$ cat src/rtl/posit16_pkg.sv
// Shared constants and payload types for the unpacked-to-Posit16 (es=0) packer.
package posit16_pkg;

  localparam int unsigned UNPACKED_W = 19;
  localparam int unsigned EXP_W      = 5;
  localparam int unsigned FRAC_W     = 13;
  localparam int unsigned EXP_BIAS   = 14;
  localparam int unsigned POSIT_W    = 16;
  localparam int unsigned BODY_W     = POSIT_W - 1;
  localparam int unsigned MAX_SCALE  = BODY_W - 1;

  localparam logic [POSIT_W-1:0] NAR    = 16'h8000;
  localparam logic [POSIT_W-1:0] MAXPOS = 16'h7FFF;
  localparam logic [POSIT_W-1:0] MINPOS = 16'h0001;
  localparam logic [POSIT_W-1:0] ZERO   = 16'h0000;

  // Exponents at or above this saturate to maxpos without rounding.
  localparam logic [EXP_W-1:0] EXP_SAT = EXP_W'(EXP_BIAS + MAX_SCALE + 1);

  typedef struct packed {
    logic              sign;
    logic [EXP_W-1:0]  exp;
    logic [FRAC_W-1:0] frac;
  } unpacked_t;

  typedef enum logic [1:0] {
    KIND_NUM  = 2'd0,
    KIND_ZERO = 2'd1,
    KIND_NAR  = 2'd2
  } kind_e;

  typedef struct packed {
    kind_e             kind;
    logic              sign;
    logic [BODY_W-1:0] body;
    logic              guard;
    logic              sticky;
  } stage1_t;

  function automatic logic [POSIT_W-1:0] apply_sign(input logic sign,
                                                    input logic [POSIT_W-1:0] mag);
    return sign ? (~mag + POSIT_W'(1)) : mag;
  endfunction

endpackage

$ cat src/rtl/posit16_regime_shift.sv
// Combinational regime builder: places the regime run ahead of the fraction and
// returns the 15-bit posit body plus guard and sticky over the shifted-out bits.
module posit16_regime_shift
  import posit16_pkg::*;
(
  input  logic [EXP_W-1:0]  exp_i,
  input  logic [FRAC_W-1:0] frac_i,
  output logic [BODY_W-1:0] body_o_c,
  output logic              guard_o_c,
  output logic              sticky_o_c
);

  localparam int unsigned SHIFT_W   = 32;
  localparam int unsigned PAD_W     = SHIFT_W - 2 - FRAC_W;
  localparam int unsigned GUARD_POS = SHIFT_W - BODY_W - 1;

  logic [EXP_W-1:0]   shamt;
  logic [SHIFT_W-1:0] base;
  logic [SHIFT_W-1:0] shifted;

  // Arithmetic right shift replicates the leading regime bit: "10" grows into
  // e+1 ones then a zero, "01" grows into -e zeros then a one.
  always_comb begin
    shamt   = '0;
    base    = '0;
    shifted = '0;
    if (exp_i >= EXP_W'(EXP_BIAS)) begin
      if (exp_i >= EXP_W'(EXP_BIAS + MAX_SCALE)) begin
        shamt = EXP_W'(MAX_SCALE);
      end else begin
        shamt = exp_i - EXP_W'(EXP_BIAS);
      end
      base = {2'b10, frac_i, {PAD_W{1'b0}}};
    end else begin
      shamt = EXP_W'(EXP_BIAS - 1) - exp_i;
      base  = {2'b01, frac_i, {PAD_W{1'b0}}};
    end
    shifted = $unsigned($signed(base) >>> shamt);
  end

  assign body_o_c   = shifted[SHIFT_W-1 -: BODY_W];
  assign guard_o_c  = shifted[GUARD_POS];
  assign sticky_o_c = |shifted[GUARD_POS-1:0];

endmodule

$ cat src/rtl/posit16_pack.sv
// Two-stage pipeline packing an unpacked float into Posit16 (es=0).
// Define POSIT_PACK_ROUND_EN for round-to-nearest-even; otherwise results truncate.
module posit16_pack
  import posit16_pkg::*;
(
  input  logic                  clk,
  input  logic                  rst,
  input  logic [UNPACKED_W-1:0] in_data,
  input  logic                  in_zero,
  input  logic                  in_nar,
  input  logic                  in_valid,
  output logic                  in_ready,
  output logic [POSIT_W-1:0]    out_posit,
  output logic                  out_valid,
  input  logic                  out_ready
);

  unpacked_t         in_u;
  logic [BODY_W-1:0] sh_body;
  logic              sh_guard;
  logic              sh_sticky;

  logic              ready_en_q;
  logic              s1_valid_q, s1_valid_d;
  stage1_t           s1_q, s1_d;
  logic              out_valid_q, out_valid_d;
  logic [POSIT_W-1:0] out_posit_q, out_posit_d;

  logic              s2_free;
  logic              s1_advance;
  logic              in_fire;
  logic              round_up;
  logic [POSIT_W-1:0] mag_sum;
  logic [POSIT_W-1:0] mag;

  assign in_u = in_data;

  posit16_regime_shift u_regime_shift (
    .exp_i      (in_u.exp),
    .frac_i     (in_u.frac),
    .body_o_c   (sh_body),
    .guard_o_c  (sh_guard),
    .sticky_o_c (sh_sticky)
  );

  // Handshake: a stage moves when empty or when its successor drains this cycle.
  assign s2_free    = !out_valid_q || out_ready;
  assign s1_advance = s1_valid_q && s2_free;
  assign in_ready   = ready_en_q && (!s1_valid_q || s1_advance);
  assign in_fire    = in_valid && in_ready;

  // Stage 1: classify and build regime/fraction; saturated exponents bypass rounding.
  always_comb begin
    s1_valid_d = s1_valid_q;
    s1_d       = s1_q;
    if (in_fire) begin
      s1_valid_d  = 1'b1;
      s1_d.sign   = in_u.sign;
      s1_d.body   = sh_body;
      s1_d.guard  = sh_guard;
      s1_d.sticky = sh_sticky;
      if (in_nar) begin
        s1_d.kind = KIND_NAR;
      end else if (in_zero) begin
        s1_d.kind = KIND_ZERO;
      end else begin
        s1_d.kind = KIND_NUM;
      end
      if (in_u.exp >= EXP_SAT) begin
        s1_d.body   = BODY_W'(MAXPOS);
        s1_d.guard  = 1'b0;
        s1_d.sticky = 1'b0;
      end else if (in_u.exp == '0) begin
        s1_d.body   = BODY_W'(MINPOS);
        s1_d.guard  = 1'b0;
        s1_d.sticky = 1'b0;
      end
    end else if (s1_advance) begin
      s1_valid_d = 1'b0;
    end
  end

`ifdef POSIT_PACK_ROUND_EN
  assign round_up = s1_q.guard && (s1_q.sticky || s1_q.body[0]);
`else
  logic rnd_unused;
  assign round_up   = 1'b0;
  assign rnd_unused = s1_q.guard ^ s1_q.sticky;
`endif

  // Stage 2: round, clamp into minpos..maxpos, then apply sign or special encodings.
  always_comb begin
    out_valid_d = out_valid_q;
    out_posit_d = out_posit_q;
    mag_sum     = {1'b0, s1_q.body} + POSIT_W'(round_up);
    mag         = mag_sum;
    if (mag_sum > MAXPOS) begin
      mag = MAXPOS;
    end else if (mag_sum == '0) begin
      mag = MINPOS;
    end
    if (s1_advance) begin
      out_valid_d = 1'b1;
      case (s1_q.kind)
        KIND_NAR:  out_posit_d = NAR;
        KIND_ZERO: out_posit_d = ZERO;
        default:   out_posit_d = apply_sign(s1_q.sign, mag);
      endcase
    end else if (out_ready) begin
      out_valid_d = 1'b0;
    end
  end

  always_ff @(posedge clk or negedge rst) begin
    if (!rst) begin
      ready_en_q  <= 1'b0;
      s1_valid_q  <= 1'b0;
      s1_q        <= '0;
      out_valid_q <= 1'b0;
      out_posit_q <= '0;
    end else begin
      ready_en_q  <= 1'b1;
      s1_valid_q  <= s1_valid_d;
      s1_q        <= s1_d;
      out_valid_q <= out_valid_d;
      out_posit_q <= out_posit_d;
    end
  end

  assign out_posit = out_posit_q;
  assign out_valid = out_valid_q;

endmodule

$ cat config.mk
export PLATFORM = ihp-sg13g2
export DESIGN_NAME = posit16_pack
export DESIGN_NICKNAME = d
export VERILOG_FILES = /design/src/rtl/posit16_pkg.sv /design/src/rtl/posit16_regime_shift.sv /design/src/rtl/posit16_pack.sv
export SDC_FILE = /design/constraint.sdc
export NUM_CORES = 1
export LEC_CHECK = 0
export BUFFER_PORTS_ARGS = -buffer_cell sg13g2_buf_2
export CORE_ASPECT_RATIO = 0.8
export CORE_MARGIN = 18
export CORE_UTILIZATION = 40
export CTS_BUF_LIST = sg13g2_buf_4 sg13g2_buf_8
export CTS_CLUSTER_SIZE = 4
export DETAILED_ROUTE_END_ITERATION = 8
export PLACE_DENSITY_LB_ADDON = 0.1
export SLEW_MARGIN = 0
export SYNTH_ARGS = -nofsm -noshare
export SYNTH_HDL_FRONTEND = slang
export SYNTH_SLANG_ARGS = --single-unit
export TNS_END_PERCENT = 50
$ cat constraint.sdc
create_clock -name clk -period 2.92 [get_ports clk]
set_input_delay 0.292 -clock clk [delete_from_list [all_inputs] [get_ports clk]]
set_output_delay 0.292 -clock clk [all_outputs]
set_load 0.05 [all_outputs]
==> results.yml, run 1 <==
timing:
  max_freq_mhz: 516.1
  skew_ps: 6.307
  slew_headroom_pct: 69.20
  finalHoldViolCount: 0
  worst_pin_slew_ps: 772.2
  holdWs_ps: 244.4
  rsz0062_at_grt: "no"
  setup_viol: 0
  fin_crit_ps: 1938
  tns_ps: 0
  drv_fanout: 0
  slew_viol_final: 0
  finalCritPeriodShare_pct: 66.36
pwr:
  p_leak_nw: 521.7
  finalPower_mw: 1.684
  vdd.ir_drop.worst_mv: 2.267
  power_density_nw_per_um2: 259.3
logic_synthesis:
  synth.avg_cell_area_sq_um: 12.82
  syn_inst: 476
  ys.warnings.count: 1
  yosysTopAreaCellShare_pct: 29.70
  synth-seq-cells: 37
  ys_top_cells_by_area: "dfrbpq_1, o21ai_1, nand2_1, a21oi_1, mux2_1"
  syn-cell-area_sq_um: 6104
  yosysTopAreaCell: "dfrbpq_1"
  yosysUniqueCellTypes: 38
  syn_nets: 501
  ys_seq_area_share_pct: 29.70
critical_path:
  critPathRequiredTime_ps: 3030
  worst_setup_path_end_kind: "flip-flop"
  max_stage_delay_ps: 650
  startpoint_type: "primary input"
  path_class: "primary input to flip-flop"
  crit_fanout: 8
  cp_top_family: "compound AO/OA/AOI/OAI gates"
  slowest_stage: "a221oi_1"
  rrSetupSlack_ps: 1530
  path_cells: "buf_2, buf_1, inv_1, a221oi_1, mux2_2, or2_1, o21ai_1, nor4_1, or4_1"
  critical_path_buf_inv_count: 3
  cp.arrival_ps: 2050
cells_and_area:
  drive_gt1_share_pct: 11.65
  area_growth_syn_to_layout_pct: 6.361
  layout.cells.non_filler: 532
  final_util_pct: 44.52
  nets: 556
  diodes: 0
floorplan:
  taps: 0
  rows: 28
  chipWidth_um: 174.1
  die_y_um: 146.5
  dieArea_sq_um: 25500
  core_area_sq_um: 14580
  initial_core_util_pct: 41.86
  pin_count: 43
clock_network:
  cts_tree: "done"
  cts_buffers: 9
  clkSlewWorstSetupHoldPaths_ps: 40
  clk_latency_ps: 230
  cts_buffer_depth: 2
  cts_root_buf: "buf_4"
  post_cts.repair.setup_buffers: 0
  cts_resized: 0
  cts.sinks: 37
  cts_hold_buf: 0
  h-tree-depth: 3
grt:
  antenna_found_initial: 0
  grt_usage_pct: 7.712
  grt.overflow.total: 0
  grt_max_degree: 9
  grt_pass1_wl_mm: 23.22
  grt_pass1_vias: 3714
drt:
  remaining_drc_errors: 0
  drt_iter0_drc: 251
  via_per_inst: 6.571
  wl_mm: 14.24
  final_antenna_net_count: 0
  first_pass_iters: 4
  wl_per_cell_um: 26.77
  vias: 3496
place:
  placed_cells: 520
  port_buffers: 42
  place_congestion: 0.5090
  dp_hpwl_mm: 11.44
flow_run:
  cap_violations: 0
outcome:
  status: "finished, final reports clean"
min_path:
  hold_class: "primary input to flip-flop"
-- cell usage in the layout (no fill, tap or decap), types with 7 or more instances in the layout --
cell	netlist	final
xnor2_1	7	7
a21oi_1	37	37
inv_1	15	18
mux2_1	16	16
buf_1	17	47
and2_1	8	8
a22oi_1	14	14
buf_2	19	42
nand3_1	14	14
buf_4	3	9
a221oi_1	14	14
or2_1	9	9
xor2_1	9	9
dfrbpq_1	37	37
nor2b_1	9	9
nor3_1	22	22
o21ai_1	75	75
nor2_1	38	38
nand2_1	57	57
nand2b_1	14	14
-- power by group --
group	internal [mW]	switching [mW]	total, mW
Combinational	0.189	0.359	0.547
Clock	0.116	0.118	0.234
Sequential	0.843	0.0587	0.902
-- synthesized netlist by cell type (all sizes together) --
cell type and number:
a221oi 14, tiehi 1, a22oi 14, nor3 23, nor2b 9, nor2 39
nand3b 3, xor2 9, a21o 4, nand2b 14, or4 3, or2 9
nor4 7, dfrbpq 37, a21oi 38, or3 2, nand3 14, inv 17
mux2 17, and2 8, xnor2 7, buf 45, nand2 59, and3 2
nand4 5, o21ai 75, and4 1
-- registers in the layout, indices dropped and copies added, names as in the netlist --
register,count
ready_en_q,1
out_posit,16
s1_q,18
out_valid,1
s1_valid_q,1
-- kinds of logic (layout without fill, tap and decap cells) --
logic type      count (synthesis)  count (layout)  share of synthesized area (%)
flops                          37              37                          29.70
mux                            17              17                          5.084
other cells                     1               1                         0.1189
buf+inv                        62             118                          9.454
compound gates                145             145                          23.54
xor+xnor                       16              16                          3.805
simple gates                  198             198                          28.30
-- stage by stage --
step | setup WS [ps] | cell area (sq um)
finish | 982.4 | 6492
global route | 934.3 | 6492
CTS | 1080 | 6492
detailed placement | 840.1 | 6345
global placement | 864.3 | 6345
floorplan | 1475 | 6104
-- cell type report --
cell class                      instances  area (sq um)
Clock buffer                            9         130.6
Inverter                               17         96.16
Timing Repair Buffer                   89         722.1
Tie cell                                1         7.258
Multi-Input combinational cell        376          3707
Fill cell                             962          8089
Sequential cell                        37          1813
Clock inverter                          3         16.33
-- worst paths after layout --
path	end	cells after the start	start
setup / recovery	s1_q[2]	9	in_data[17]
hold / removal	s1_q[18]	3	in_zero
setup reg to reg	s1_q[2]	8	s1_valid_q
hold reg to reg	out_posit[14]	2	out_posit[14]
max in group asynchronous	out_posit[11]	3	rst
min in group asynchronous	s1_q[8]	1	rst
-- tightest hold or removal path: cells and delay by family --
| kind | cells | cell delay [ps] |
|---|---|---|
| and+or+nand+nor | 1 | 40 |
| buffers and inverters | 1 | 60 |
| AOI/OAI and AO/OA | 1 | 50 |
-- routing by layer --
layer	up-vias	track usage, %	routed length [um]
Metal1	1809	-	-
Metal2	1608	16.55	6397
Metal3	77	14.44	7480
Metal4	2	0.03575	360
Metal5	-	0	3
No activity file was read; power rests on OpenSTA's default activity.
==> run 2, diff against run 1 <==
==> constraint.sdc (replaced) <==
create_clock -name clk -period 1.7 [get_ports clk]
set_input_delay 0.17 -clock clk [delete_from_list [all_inputs] [get_ports clk]]
set_output_delay 0.17 -clock clk [all_outputs]
set_load 0.05 [all_outputs]
==> run 2 against run 1 <==
Against the previous run:
- core utilization is 1.4 points higher
- sequential share of layout area shrank 0.83 points
- design area grew 3.1%
- count of clock-buffer cells in the layout unchanged
- total power up 73%
- setup slack got worse by 710 ps
- largest power group unchanged
- clock power increased by 70%
- highest routed layer unchanged
- wire length is 1.9% higher
==> results.yml, run 2 (synthesized netlist as in run 1, its figures left out) <==
place:
  place_congestion: 0.5073
  port_buffers: 42
  placed_cells: 545
  dp_hpwl_mm: 11.76
  placed_area_sq_um: 6545
drt:
  remaining_drc_errors: 0
  drt_iter0_drc: 236
  final_antenna_net_count: 0
  wl_metal3_mm: 7.548
  first_pass_iters: 4
  wl_metal4_um: 478
  vias: 3595
  via_per_inst: 6.454
  wl_mm: 14.52
  wl_per_cell_um: 26.06
  drt-metal2-wl_mm: 6.483
cells_and_area:
  nets: 581
  largest_register_ffs: 18
  area_growth_syn_to_layout_pct: 9.631
  final_util_pct: 45.89
  final_area_sq_um: 6692
  layout.cells.non_filler: 557
  fillers: 958
  final_common_cell: "o21ai_1"
  top_register: "s1_q"
  mostFrequentLayoutCells: "o21ai_1, buf_1, nand2_1"
  drive_gt1_share_pct: 12.39
  diodes: 0
clock_network:
  cts_tree: "done"
  clkSlewWorstSetupHoldPaths_ps: 40
  cts.sinks: 37
  cts_hold_buf: 0
  cts_resized: 0
  cts_buffer_depth: 2
  clk_latency_ps: 220
  post_cts.repair.setup_buffers: 0
  cts_root_buf: "buf_4"
  h-tree-depth: 3
  cts_buffers: 9
critical_path:
  critPathRequiredTime_ps: 1790
  r2r_cells: 6
  path_class: "primary input to flip-flop"
  rrSetupSlack_ps: 350
  cp-startpoint: "in_data[13]"
  cp.arrival_ps: 1510
  r2r-end: "out_posit[2]"
  startpoint_type: "primary input"
  crit_fanout: 8
  crit_path_end: "s1_q[3]"
  worst_setup_path_end_kind: "flip-flop"
  r2r_start: "s1_q[14]"
timing:
  max_freq_mhz: 701.4
  skew_ps: 4.906
  rsz0062_at_grt: "no"
  finalHoldViolCount: 0
  fin_crit_ps: 1426
  drv_fanout: 0
  setup_viol: 0
  slew_viol_final: 0
  worst_pin_slew_ps: 351.0
  tns_ps: 0
  finalCritPeriodShare_pct: 83.87
  slew_headroom_pct: 86.00
pwr:
  vdd.ir_drop.worst_mv: 9.164
  p_leak_nw: 509.3
  finalPower_mw: 2.907
  power_density_nw_per_um2: 434.4
min_path:
  hold_class: "primary input to flip-flop"
grt:
  grt.overflow.total: 0
  grt_usage_pct: 7.773
  grt_max_degree: 9
  antenna_found_initial: 0
  grt_pass1_vias: 3798
  grt_pass1_wl_mm: 23.35
floorplan:
  dieArea_sq_um: 25500
  pin_count: 43
  taps: 0
  initial_core_util_pct: 41.86
  rows: 28
  die_y_um: 146.5
  core_area_sq_um: 14580
  chipWidth_um: 174.1
outcome:
  status: "finished, final reports clean"
flow_run:
  cap_violations: 0
run 2: cell count changes in the layout (fill, tap and decap cells not counted):
cell / previous run / this run
buf_1: 47 / 65
buf_4: 9 / 10
buf_2: 42 / 48
run 2: how the worst min path moves through the flow:
stage | start | endpoint | slack (ps) | depth (start not counted)
after CTS | in_zero | s1_q[18] | 110 | 3
after detailed placement | out_posit[11] | out_posit[11] | 280 | 2
after floorplan | rst | out_posit[0] | 270 | 0
after global routing | in_data[18] | s1_q[17] | 110 | 2
final | in_zero | s1_q[18] | 130 | 3
after global placement | out_posit[13] | out_posit[13] | 270 | 2
run 2: metal layers:
layer	track usage [%]	vias up	part of all wire [%]
Metal1	-	1853	-
Metal5	0.04102	-	0.041
Metal4	0	4	3.3
Metal2	16.82	1638	45
Metal3	14.44	100	52
run 2: cell type report:
type	instances	area (sq um)	area share, %
sequential	37	1813	27.09
clock inverter	3	16.33	0.2440
timing repair buffer	114	921.7	13.77
clock buffer	9	130.6	1.952
multi-input combinational	376	3707	55.40
inverter	17	96.16	1.437
tie	1	7.258	0.1085
run 2: through the flow:
stage | hold slack, ps | setup slack (ps)
6_report | 125.8 | 274.2
4_1_cts | 112.3 | 335.2
2_1_floorplan | 267.0 | 339.0
3_3_place_gp | 272.9 | 87.15
3_5_place_dp | 277.0 | 110.4
5_1_grt | 114.7 | 155.1
run 2: critical path, cell delays in order:
cell and delay, ps:
buf_2 100, buf_1 150, buf_1 190, mux2_1 190, o21ai_1 90, a22oi_1 130, nor2_1 90, nor4_1 200
o21ai_1 100, o21ai_1 110
run 2: where the power goes:
part           switching (mW)  total, mW  internal, mW
Sequential              0.100       1.55          1.45
Clock                   0.197      0.397         0.199
Combinational           0.623      0.961         0.338
Total                   0.920       2.91          1.99
